## src/rtl/mux2_rr_arbiter_if.sv

```systemverilog
// Request, data and grant bundle between two requesters and the shared 2:1 mux arbiter.
// Latency: none. This is wiring only.
// Backpressure: none. The grants are the only flow control seen by the requesters.
interface mux2_rr_arbiter_if #(
  parameter int WIDTH = 1
);
  logic             req0;
  logic             req1;
  logic [WIDTH-1:0] i0;
  logic [WIDTH-1:0] i1;
  logic             gnt0;
  logic             gnt1;
  logic             sel;
  logic [WIDTH-1:0] y;
  logic             y_valid;

  // Requester side: drives requests and data, observes grants and mux output.
  modport master (
    output req0, req1, i0, i1,
    input  gnt0, gnt1, sel, y, y_valid
  );

  // Arbiter side.
  modport slave (
    input  req0, req1, i0, i1,
    output gnt0, gnt1, sel, y, y_valid
  );
endinterface

```

## src/rtl/mux2_rr_arbiter.sv

```systemverilog
// Round-robin arbiter owning a 2:1 mux select; it registers the selected data with a valid flag.
// Latency: req to gnt/sel takes 1 edge; req to y/y_valid takes 2 edges.
// Backpressure: none. Requesters hold req high while they want the mux, and hold time is capped at MAX_HOLD when contended.
module mux2_rr_arbiter #(
  parameter int WIDTH    = 1,
  parameter int MAX_HOLD = 4
) (
  input  logic                clk,
  input  logic                rst_n,
  mux2_rr_arbiter_if.slave    bus
);

  // The hold counter only needs to reach MAX_HOLD-1. MAX_HOLD==1 still gets a 1-bit counter.
  localparam int CW = (MAX_HOLD > 1) ? $clog2(MAX_HOLD) : 1;
  localparam logic [CW-1:0] CNT_MAX = CW'(MAX_HOLD - 1);

  typedef enum logic [1:0] {
    IDLE = 2'd0,
    G0   = 2'd1,
    G1   = 2'd2
  } state_t;

  state_t           state_q, state_d;
  logic [CW-1:0]    cnt_q, cnt_d;
  logic             last_q, last_d;
  logic             gnt0_q, gnt0_d;
  logic             gnt1_q, gnt1_d;
  logic             sel_q, sel_d;
  logic [WIDTH-1:0] y_q, y_d;
  logic             y_valid_q, y_valid_d;
  logic             cap;

  // Next-state arbitration, hold counter and last-grant bookkeeping.
  always_comb begin
    state_d = state_q;
    cnt_d   = cnt_q;
    last_d  = last_q;

    unique case (state_q)
      IDLE: begin
        if (bus.req0 && bus.req1) state_d = last_q ? G0 : G1;
        else if (bus.req0)        state_d = G0;
        else if (bus.req1)        state_d = G1;
        else                      state_d = IDLE;
      end
      G0: begin
        if (!bus.req0)                   state_d = bus.req1 ? G1 : IDLE;
        else if (bus.req1 && cnt_q == CNT_MAX) state_d = G1;
        else                             state_d = G0;
      end
      G1: begin
        if (!bus.req1)                   state_d = bus.req0 ? G0 : IDLE;
        else if (bus.req0 && cnt_q == CNT_MAX) state_d = G0;
        else                             state_d = G1;
      end
      default: state_d = IDLE;
    endcase

    // A fresh grant, including a direct G0<->G1 handover, restarts the hold count.
    // Holding a grant counts up and saturates so a lone requester can keep it indefinitely.
    if (state_d == IDLE) begin
      cnt_d = '0;
    end else if (state_d != state_q) begin
      cnt_d = '0;
    end else if (cnt_q != CNT_MAX) begin
      cnt_d = cnt_q + CW'(1);
    end

    if (state_d == G0) last_d = 1'b0;
    if (state_d == G1) last_d = 1'b1;
  end

  // Moore decode of the next state, so grant and select come straight from flops.
  always_comb begin
    gnt0_d = (state_d == G0);
    gnt1_d = (state_d == G1);
    sel_d  = (state_d == G1);
  end

  // Capture mux data only while the current owner still requests. Otherwise y keeps its value.
  always_comb begin
    cap       = ((state_q == G0) && bus.req0) || ((state_q == G1) && bus.req1);
    y_valid_d = cap;
    y_d       = y_q;
    if (cap) y_d = sel_q ? bus.i1 : bus.i0;
  end

  // FSM state, counters and registered outputs. Reset clears everything at once, and last=1 lets requester 0 win the first tie.
  always_ff @(posedge clk or negedge rst_n) begin
    if (!rst_n) begin
      state_q   <= IDLE;
      cnt_q     <= '0;
      last_q    <= 1'b1;
      gnt0_q    <= 1'b0;
      gnt1_q    <= 1'b0;
      sel_q     <= 1'b0;
      y_q       <= '0;
      y_valid_q <= 1'b0;
    end else begin
      state_q   <= state_d;
      cnt_q     <= cnt_d;
      last_q    <= last_d;
      gnt0_q    <= gnt0_d;
      gnt1_q    <= gnt1_d;
      sel_q     <= sel_d;
      y_q       <= y_d;
      y_valid_q <= y_valid_d;
    end
  end

  assign bus.gnt0    = gnt0_q;
  assign bus.gnt1    = gnt1_q;
  assign bus.sel     = sel_q;
  assign bus.y       = y_q;
  assign bus.y_valid = y_valid_q;

endmodule
```

## src/flat_wrapper.sv

```systemverilog
// flat-port wrapper written by rule: the top's interface ports become plain ports
module mux2_rr_arbiter_flat 
#(
  parameter int WIDTH    = 1,
  parameter int MAX_HOLD = 4
)
  (clk, rst_n, bus_req0, bus_req1, bus_i0, bus_i1, bus_gnt0, bus_gnt1, bus_sel, bus_y, bus_y_valid);
  mux2_rr_arbiter_if #(.WIDTH(WIDTH)) bus_i ();
  input  logic clk;
  input  logic rst_n;
  input wire logic [$bits(bus_i.req0)-1:0] bus_req0;
  input wire logic [$bits(bus_i.req1)-1:0] bus_req1;
  input wire logic [$bits(bus_i.i0)-1:0] bus_i0;
  input wire logic [$bits(bus_i.i1)-1:0] bus_i1;
  output wire logic [$bits(bus_i.gnt0)-1:0] bus_gnt0;
  output wire logic [$bits(bus_i.gnt1)-1:0] bus_gnt1;
  output wire logic [$bits(bus_i.sel)-1:0] bus_sel;
  output wire logic [$bits(bus_i.y)-1:0] bus_y;
  output wire logic [$bits(bus_i.y_valid)-1:0] bus_y_valid;
  assign bus_i.req0 = bus_req0;
  assign bus_i.req1 = bus_req1;
  assign bus_i.i0 = bus_i0;
  assign bus_i.i1 = bus_i1;
  assign bus_gnt0 = bus_i.gnt0;
  assign bus_gnt1 = bus_i.gnt1;
  assign bus_sel = bus_i.sel;
  assign bus_y = bus_i.y;
  assign bus_y_valid = bus_i.y_valid;
  mux2_rr_arbiter #(.WIDTH(WIDTH), .MAX_HOLD(MAX_HOLD)) u_core (.clk(clk), .rst_n(rst_n), .bus(bus_i));
endmodule
```

## config.mk

```make
export PLATFORM = ihp-sg13g2
export DESIGN_NAME = mux2_rr_arbiter_flat
export DESIGN_NICKNAME = d
export VERILOG_FILES = /design/src/rtl/mux2_rr_arbiter_if.sv /design/src/rtl/mux2_rr_arbiter.sv /design/src/flat_wrapper.sv
export SDC_FILE = /design/constraint.sdc
export NUM_CORES = 1
export LEC_CHECK = 0
export BUFFER_PORTS_ARGS = -buffer_cell sg13g2_buf_2
export CORE_AREA = 18 18 81 84
export DETAILED_ROUTE_END_ITERATION = 8
export DIE_AREA = 0 0 99 102
export PLACE_DENSITY = 0.45
export SLEW_MARGIN = 20
export SYNTH_ARGS = -nofsm -noshare
export SYNTH_HDL_FRONTEND = slang
export SYNTH_SLANG_ARGS = --single-unit
```

## constraint.sdc

```tcl
create_clock -name clk -period 1 [get_ports clk]
set_clock_uncertainty 0.05 [all_clocks]
set_input_delay 0.05 -clock clk [delete_from_list [all_inputs] [get_ports clk]]
set_output_delay 0.05 -clock clk [all_outputs]
set_load 0.02 [all_outputs]
```

## ihp-sg13g2_excerpts/config.mk

```make
# Excerpt of ihp-sg13g2/config.mk
# A value set with ?= is a default, which the design's own settings replace.
export DONT_USE_CELLS += \
sg13g2_lgcp_1 \
sg13g2_sighold \
sg13g2_slgcp_1 \
sg13g2_dfrbp_2
export IO_PLACER_V ?= Metal2
export IO_PLACER_H ?= Metal3
export CORE_MARGIN ?= 17.5
export PLACE_DENSITY ?= 0.65
export MIN_ROUTING_LAYER    ?= Metal2
export MAX_ROUTING_LAYER    ?= Metal5
```

## ihp-sg13g2_excerpts/tech.lef

```lef
# Excerpt of ihp-sg13g2/lef/sg13g2_tech.lef
LAYER Metal2
  TYPE ROUTING ;
  DIRECTION VERTICAL ;
  PITCH 0.48 ;
  WIDTH 0.20 ;
END Metal2
LAYER Metal3
  TYPE ROUTING ;
  DIRECTION HORIZONTAL ;
  PITCH 0.42 ;
  WIDTH 0.20 ;
END Metal3
LAYER Metal4
  TYPE ROUTING ;
  DIRECTION VERTICAL ;
  PITCH 0.48 ;
  WIDTH 0.20 ;
END Metal4
LAYER Metal5
  TYPE ROUTING ;
  DIRECTION HORIZONTAL ;
  PITCH 0.42 ;
  WIDTH 0.20 ;
END Metal5
# Excerpt of ihp-sg13g2/lef/sg13g2_stdcell.lef
SITE CoreSite
  CLASS CORE ;
  SIZE 0.48 BY 3.78 ;
END CoreSite
```

## ihp-sg13g2_excerpts/setRC.tcl

```tcl
# Excerpt of ihp-sg13g2/setRC.tcl
# Resistance in kohm and capacitance in pF, per um of wire. Final timing uses extracted values instead.
set_layer_rc -layer Metal2 -resistance 2.53519E-03 -capacitance 1.69121E-04
set_layer_rc -layer Metal3 -resistance 1.54329E-03 -capacitance 1.82832E-04
set_layer_rc -layer Metal4 -resistance 6.31424E-04 -capacitance 1.66454E-04
set_layer_rc -layer Metal5 -resistance 6.84051E-04 -capacitance 8.57431E-05
set_wire_rc -signal -resistance 2.07259E-03 -capacitance 1.73072E-04
set_wire_rc -clock -resistance 2.48603E-03 -capacitance 1.44812E-04
```

## ihp-sg13g2_excerpts/cells.lib

```liberty
/* Parts of the Liberty data used for synthesis and timing (excerpt, values as in the source).
   Cells: for some kinds of gate, the type with the most total area after synthesis. Some cells of
   the worst setup path after synthesis are included. Some of that path's arcs have their delay
   table, with only the index points near the path's slews and loads. Where several tables fit an
   arc's edges, the slowest sets its delay; tables that set no delay on this path are left out.
   Everything else is left out. */
/* ihp-sg13g2/lib/sg13g2_stdcell_typ_1p20V_25C.lib */
library (sg13g2_stdcell_typ_1p20V_25C) {
  delay_model : table_lookup;
  capacitive_load_unit (1,pf);
  leakage_power_unit : "1pW";
  time_unit : "1ns";
  voltage_unit : "1V";
  nom_temperature : 25;
  nom_voltage : 1.2;
  operating_conditions (sg13g2_stdcell_typ_1p20V_25C) {
    process : 1;
    temperature : 25;
    voltage : 1.2;
  }
  lu_table_template (TIMING_DELAY_7x7ds1) {
    variable_1 : input_net_transition;
    variable_2 : total_output_net_capacitance;
  }
  cell (sg13g2_a21oi_1) {
    area : 9.072;
    cell_leakage_power : 114.477;
    pin (Y) {
      direction : "output";
      function : "!((A1*A2)+B1)";
    }
    pin (A1) {
      direction : "input";
      capacitance : 0.00301392;
      rise_capacitance : 0.00298592;
      fall_capacitance : 0.00304192;
    }
    pin (A2) {
      direction : "input";
      capacitance : 0.00304949;
      rise_capacitance : 0.00309582;
      fall_capacitance : 0.00300316;
    }
    pin (B1) {
      direction : "input";
      capacitance : 0.00287829;
      rise_capacitance : 0.0029488;
      fall_capacitance : 0.00280779;
    }
  }
  cell (sg13g2_a21oi_2) {
    area : 14.5152;
    pin (Y) {
      direction : "output";
      function : "!((A1*A2)+B1)";
      timing () {
        related_pin : "B1";
        timing_sense : negative_unate;
        timing_type : combinational;
        when : "(A1 * !A2)";
        cell_fall (TIMING_DELAY_7x7ds1) {
          index_1 ("0.0186, 0.0966");
          index_2 ("0.001, 0.0468");
          values ( \
            "0.0200406, 0.0739098", \
            "0.0394624, 0.119988" \
          );
        }
      }
    }
    pin (A1) {
      direction : "input";
      capacitance : 0.00581304;
      rise_capacitance : 0.00575811;
      fall_capacitance : 0.00586796;
    }
    pin (A2) {
      direction : "input";
      capacitance : 0.00608028;
      rise_capacitance : 0.00617136;
      fall_capacitance : 0.0059892;
    }
    pin (B1) {
      direction : "input";
      capacitance : 0.00564011;
      rise_capacitance : 0.00578165;
      fall_capacitance : 0.00549856;
    }
  }
  cell (sg13g2_buf_16) {
    area : 45.36;
    cell_leakage_power : 1385.39;
    pin (X) {
      direction : "output";
      function : "A";
    }
    pin (A) {
      direction : "input";
      capacitance : 0.0170499;
      rise_capacitance : 0.0173358;
      fall_capacitance : 0.016764;
    }
  }
  cell (sg13g2_dfrbpq_1) {
    area : 48.9888;
    cell_leakage_power : 510.516;
    pin (Q) {
      direction : "output";
      function : "IQ";
      timing () {
        related_pin : "CLK";
        timing_sense : non_unate;
        timing_type : rising_edge;
        cell_rise (TIMING_DELAY_7x7ds1) {
          index_1 ("0.0186, 0.0966");
          index_2 ("0.039, 0.0648, 0.108");
          values ( \
            "0.264872, 0.336742, 0.456284", \
            "0.303134, 0.374646, 0.494267" \
          );
        }
      }
    }
    pin (CLK) {
      direction : "input";
      capacitance : 0.00276968;
      rise_capacitance : 0.00296935;
      fall_capacitance : 0.00253673;
    }
    pin (D) {
      direction : "input";
      capacitance : 0.00141962;
      rise_capacitance : 0.00140953;
      fall_capacitance : 0.00142972;
    }
    pin (RESET_B) {
      direction : "input";
      capacitance : 0.00508666;
      rise_capacitance : 0.00509659;
      fall_capacitance : 0.00507838;
    }
    ff (IQ,IQN) {
      clear : "RESET_B'";
      clocked_on : "CLK";
      next_state : "D";
    }
  }
  cell (sg13g2_mux2_1) {
    area : 18.144;
    cell_leakage_power : 246.339;
    pin (X) {
      direction : "output";
      function : "(!S*A0)+(S*A1)";
      timing () {
        related_pin : "S";
        timing_sense : negative_unate;
        timing_type : combinational;
        when : "(A0 * !A1)";
        cell_fall (TIMING_DELAY_7x7ds1) {
          index_1 ("0.0186, 0.0966, 0.174");
          index_2 ("0.001, 0.0234");
          values ( \
            "0.138607, 0.204684", \
            "0.171992, 0.237997", \
            "0.193266, 0.259153" \
          );
        }
      }
    }
    pin (A0) {
      direction : "input";
      capacitance : 0.00278055;
      rise_capacitance : 0.00282301;
      fall_capacitance : 0.00273808;
    }
    pin (A1) {
      direction : "input";
      capacitance : 0.00288461;
      rise_capacitance : 0.0029269;
      fall_capacitance : 0.00284232;
    }
    pin (S) {
      direction : "input";
      capacitance : 0.00505031;
      rise_capacitance : 0.00509659;
      fall_capacitance : 0.00500403;
    }
  }
  cell (sg13g2_nand2_1) {
    area : 7.2576;
    pin (Y) {
      direction : "output";
      function : "!(A*B)";
      timing () {
        related_pin : "A";
        timing_sense : negative_unate;
        timing_type : combinational;
        cell_fall (TIMING_DELAY_7x7ds1) {
          index_1 ("0.174, 0.3294");
          index_2 ("0.001, 0.0234, 0.039");
          values ( \
            "0.0657727, 0.201198, 0.27019", \
            "0.083334, 0.257155, 0.338092" \
          );
        }
      }
    }
    pin (A) {
      direction : "input";
      capacitance : 0.00288593;
      rise_capacitance : 0.00292764;
      fall_capacitance : 0.00284422;
    }
    pin (B) {
      direction : "input";
      capacitance : 0.00297812;
      rise_capacitance : 0.00309603;
      fall_capacitance : 0.0028602;
    }
  }
  cell (sg13g2_nor2_2) {
    area : 10.8864;
    pin (Y) {
      direction : "output";
      function : "!(A+B)";
      timing () {
        related_pin : "B";
        timing_sense : negative_unate;
        timing_type : combinational;
        cell_rise (TIMING_DELAY_7x7ds1) {
          index_1 ("0.0186, 0.0966, 0.174");
          index_2 ("0.001, 0.0234");
          values ( \
            "0.0310609, 0.0993172", \
            "0.0515849, 0.133242", \
            "0.062146, 0.161613" \
          );
        }
      }
    }
    pin (A) {
      direction : "input";
      capacitance : 0.00580332;
      rise_capacitance : 0.0057576;
      fall_capacitance : 0.00584904;
    }
    pin (B) {
      direction : "input";
      capacitance : 0.00560432;
      rise_capacitance : 0.00575112;
      fall_capacitance : 0.00545751;
    }
  }
  cell (sg13g2_o21ai_1) {
    area : 9.072;
    cell_leakage_power : 126.64;
    pin (Y) {
      direction : "output";
      function : "!((A1+A2)*B1)";
    }
    pin (A1) {
      direction : "input";
      capacitance : 0.00337155;
      rise_capacitance : 0.00346418;
      fall_capacitance : 0.00327892;
    }
    pin (A2) {
      direction : "input";
      capacitance : 0.0033406;
      rise_capacitance : 0.00352754;
      fall_capacitance : 0.00315366;
    }
    pin (B1) {
      direction : "input";
      capacitance : 0.00320963;
      rise_capacitance : 0.00329962;
      fall_capacitance : 0.00311964;
    }
  }
}
```

Word-level counts from Yosys, hierarchy flattened
Cells that the tools add are included.
W data, S select, Z words.
{"block": "word_totals", "ff_bits": 9}
{"block": "classes", "n_addsub": 1, "eq_ne": 7, "muxes": 16, "reduce_logical": 10}
{"operator": "$mux W2", "count": 11}
{"operator": "$eq A2 B2 Y1 const B", "count": 3}
{"operator": "$pmux W2 S3", "count": 1}
{"operator": "$logic_and A1 B1 Y1", "count": 5}
{"operator": "$eq A2 B1 Y1 const B", "count": 2}
{"operator": "$logic_not A2 Y1", "count": 2}
{"operator": "$mux W1", "count": 4}
{"operator": "$reduce_bool A3 Y1", "count": 1}
{"operator": "$add A2 B1 Y2 const B", "count": 1}
{"operator": "$ne A2 B2 Y1", "count": 1}
{"operator": "$ne A2 B2 Y1 const B", "count": 1}
{"operator": "$reduce_bool A2 Y1", "count": 1}
{"operator": "$logic_or A1 B1 Y1", "count": 1}

Depth between registers and ports, before layout
{"block": "logic_depth", "word_depth": 8, "ltp_mapped": 5}

Worst setup path before layout
OpenSTA, ideal clock, no wires.
{"block": "synth_timing", "kind": "reg2reg", "from": "register, netlist name u_core.bus.gnt1", "to": "register u_core.y_q (netlist: u_core.bus.y)", "setup_time_ps": 122, "arrival_ps": 701, "required_time_ps": 828, "path_slack_ps": 127, "path_stages_with_launch": 6, "synth_period_minus_slack_ps": 873, "cell_sequence": "dfrbpq_1 > nand2_1 > nor2_2 > a21oi_2 > inv_2 > mux2_1"}
{"item": "end signal: assignment", "line_no": "mux2_rr_arbiter.sv:106", "text": "y_q <= y_d;"}
{"item": "end: declaration", "line_no": "mux2_rr_arbiter.sv:29", "text": "logic [WIDTH-1:0] y_q, y_d;"}

The excerpt's cells in the synthesized netlist
{"cell": "dfrbpq_1", "count": 7, "area_um2": 342.9}
{"cell": "mux2_1", "count": 3, "area_um2": 54.4}
{"cell": "o21ai_1", "count": 6, "area_um2": 54.4}
{"cell": "a21oi_1", "count": 5, "area_um2": 45.4}
{"cell": "buf_16", "count": 1, "area_um2": 45.4}
{"cell": "nand2_1", "count": 4, "area_um2": 29.0}
{"cell": "a21oi_2", "count": 1, "area_um2": 14.5}
{"cell": "nor2_2", "count": 1, "area_um2": 10.9}
{"cell": "types not in the excerpt (16)", "count": 22, "area_um2": 224.9}
{"cell": "total", "count": 50, "area_um2": 821.9}

Slew, load and delay along the worst setup path after synthesis
OpenSTA, ideal clock, no wires.
{"block": "synth_path_start", "kind": "reg2reg", "launch_clk_at_ns": 0.0000}
{"cell": "dfrbpq_1", "arc": "CLK -> Q", "edge_in_out": "rise -> rise", "input_slew_ns": 0.0000, "load_pF": 0.0484, "arc_delay_ns": 0.2819, "out_arrival_ns": 0.2819}
{"cell": "nand2_1", "arc": "A -> Y", "edge_in_out": "rise -> fall", "input_slew_ns": 0.2032, "load_pF": 0.0083, "arc_delay_ns": 0.1154, "out_arrival_ns": 0.3974}
{"cell": "nor2_2", "arc": "B -> Y", "edge_in_out": "fall -> rise", "input_slew_ns": 0.0892, "load_pF": 0.0087, "arc_delay_ns": 0.0773, "out_arrival_ns": 0.4746}
{"cell": "a21oi_2", "arc": "B1 -> Y", "edge_in_out": "rise -> fall", "input_slew_ns": 0.0653, "load_pF": 0.0088, "arc_delay_ns": 0.0436, "out_arrival_ns": 0.5183}
{"cell": "inv_2", "arc": "A -> Y", "edge_in_out": "fall -> rise", "input_slew_ns": 0.0689, "load_pF": 0.0065, "arc_delay_ns": 0.0381, "out_arrival_ns": 0.5564}
{"cell": "mux2_1", "arc": "S -> X", "edge_in_out": "rise -> fall", "input_slew_ns": 0.0302, "load_pF": 0.0014, "arc_delay_ns": 0.1448, "out_arrival_ns": 0.7012}
{"block": "synth_path_end", "arrival_ns": 0.7012, "required_time_ns": 0.8279, "path_slack_ns": 0.1267}

==> flow_summary_export.csv <==
group,metric,value,unit
status,status,"complete, no violations",
placed_design,gp_congestion,0.4511,
timing,relSlewSlack,94.46,%
clock_tree,clk_latency,0.15,ns
clock_tree,cts_made_buffers,3,
flow_run,drv_cap,0,
drt,postRouteAntennaNets,0,
clock_tree,cts_resized,0,
synth,yosys_register_bits,7,
synth,synth_comb_area_leader,"simple AND/OR/NAND/NOR gates",
synth,synth_xor_area_share,1.766,%
global_route,overflow,0,
power_and_ir_drop,powerDensity,861.3,mW/mm2
final_layout,layout-drive-gt1-share,29.69,%
worst_setup_path,worst-endpoint-arrival,0.84,ns
timing,setup_tns,0,ns
synth,synth_top_cell_area_share,41.72,%
worst_setup_path,crit_family,"flip-flops",
clock_tree,root_buffer,"buf_2",
synth,synthTopCellsByCount,"dfrbpq_1, o21ai_1, a21oi_1, nand2_1",
global_route,grt_first_pass_wirelength,2.361,mm
floorplanning,die_h,102,um
global_route,track_usage,2.128,%
clock_tree,cts_buffer_depth,2,
synth,synth.cell_area,821.9,um2
worst_setup_path,worstPathCellList,"buf_1 -> nor3_1 -> or2_1 -> a221oi_1",
drt,drt-total-wl,1.384,mm
floorplanning,placementRows,17,
synth,synth_compound_area_share,18.54,%
synth,synth_area_per_cell,16.44,um2
drt,drt-wirelength-per-cell,21.63,um
floorplanning,die_x,99,um
floorplanning,io_pins,11,
clock_tree,post-cts-setup-buffers,0,
synth,synthTopCellsByArea,"dfrbpq_1, mux2_1, o21ai_1",
placed_design,port_buffers,10,
clock_tree,clock_sinks,7,
worst_setup_path,end_kind,"flop",
worst_setup_path,start_kind,"flop",
worst_setup_path,critPathMaxStageDelay,0.25,ns
final_layout,num_antenna_cells,0,
clock_tree,htree_levels,1,
synth,synth.distinct_cells,24,
timing,fin_ws,0.1180,ns
final_layout,area_growth,11.48,%
synth,netlist_instances,50,
timing,finalCritPeriodShare,88.20,%
clock_tree,cts_tree,"built",
global_route,antenna_found_initial,0,
drt,drc_errors,0,
synth,synth_ff_type,"dfrbpq_1",
timing,finalSetupViolCount,0,
synth,yosys.cell_count.top_type,"dfrbpq_1",
power_and_ir_drop,total_leakage_power,196.0,nW
worst_setup_path,worstSetupPathType,"flop to flop",
synth,synthSimpleGateAreaFrac,20.31,%
clock_tree,clk_pin_slew_worst_paths,0.05,ns
worst_setup_path,path_buf_inv,1,
synth,synthMuxAreaShare,6.623,%
timing,fin_crit,0.8820,ns
timing,drv_fanout,0,
final_layout,fin_nets,71,
synth,synthesis.nets,56,
timing,rsz0062_at_grt,"false",
drt,drtIter0Drc,11,
worst_setup_path,crit_slowest_cell,"dfrbpq_1",
floorplanning,tapCellCount,0,
worst_setup_path,crit_path_max_fanout,8,
timing,hold_viol,0,
timing,drv_slew,0,
global_route,grt_pass1_vias,382,
placed_design,place_hpwl,1.138,mm
timing,tightestPinTransition,0.1389,ns
min_path,hp-class,"primary input to flop",
global_route,grt_max_degree,9,
floorplanning,die-area,0.01010,mm2
drt,drt_pass1_iterations,3,
timing,maxClockFrequency,1134,MHz
worst_setup_path,cp_data_required_time,0.96,ns
synth,yosysTopAreaCell,"dfrbpq_1",
floorplanning,core,0.004010,mm2
clock_tree,ctsHoldBuffers,0,
synth,ys_seq_area_share,41.72,%
synth,yosys_warnings,1,
drt,via_count,367,
floorplanning,initial_core_util,20.50,%
placed_design,place_ws,0.1157,ns
power_and_ir_drop,ir_drop,2.099,mV
drt,avgViaCountPerCell,5.734,
[through the flow]
step	util [%]	hold slack (ns)	power [mW]	std cells	cell area [um2]
final	22.85	0.05775	0.7892	64	916.3
after global routing	22.85	0.08419	0.8325	64	916.3
after CTS	22.85	0.05639	0.7960	64	916.3
after detailed placement	22.04	0.2203	0.6717	60	883.6
after global placement	22.04	0.2217	0.6730	60	883.6
after floorplan	-	0.08320	0.6228	50	821.9
[final timing paths]
path | start | endpoint | slack (ns) | cells after the start
min in group asynchronous | rst_n | u_core.last_q | 0.09 | 1
max | u_core.bus.gnt1 | u_core.bus.gnt1 | 0.12 | 4
max reg2reg | u_core.bus.gnt1 | u_core.bus.gnt1 | 0.12 | 4
min reg2reg | u_core.bus.y | u_core.bus.y | 0.27 | 1
min | bus_req0 | u_core.bus.gnt0 | 0.06 | 3
max in group asynchronous | rst_n | u_core.cnt_q[0] | 0.78 | 1
[metal layers]
layer	routed length (um)	track usage (%)	vias up	share of wire (%)
Metal5	0	0	-	0
Metal4	8	0	0	0.58
Metal3	672	3.679	2	49
Metal2	703	4.937	158	51
Metal1	-	-	207	-
[power by group]
part | internal [mW] | switching [mW]
sequential | 0.447 | 0.0349
clock | 0.0622 | 0.0643
combinational | 0.0906 | 0.0900
total | 0.600 | 0.189
[worst min-delay path, cell delays in order]
cell     delay (ns)
buf_2          0.10
o21ai_1        0.05
a21oi_1        0.03
[logic make-up (layout without fill, tap and decap cells)]
kind of cell / after synthesis / in the layout
XOR/XNOR: 1 / 1
AO/OA/AOI/OAI: 15 / 15
flip-flops: 7 / 7
AND/OR/NAND/NOR: 17 / 17
multiplexers: 3 / 3
buffers and inverters: 7 / 21
[layout make-up]
cell class	count	area (um2)
fillers	289	3094
multi-input cells	36	388.3
flip-flops and latches	7	342.9
repair buffers	13	128.8
clock buffers	3	27.22
inverters	4	23.59
clock inverters	1	5.443
[cells in the final DEF (no fill, tap or decap), drive strengths merged]
cell and instances:
o21ai 6, mux2 3, xnor2 1, nor2 2, inv 5, nand3 2
and3 3, nand3b 1, dfrbpq 7, a21oi 6, buf 16, or2 1
nor3 2, nor2b 1, nand2 5, a21o 1, a221oi 1, a22oi 1
[registers in the layout, indices dropped and copies added, names as in the netlist]
register and cells:
u_core.bus.y 1, u_core.bus.gnt0 1, u_core.bus.gnt1 1, u_core.bus.y_valid 1
u_core.last_q 1, u_core.cnt_q 2
(Power assumes the default switching activity.)
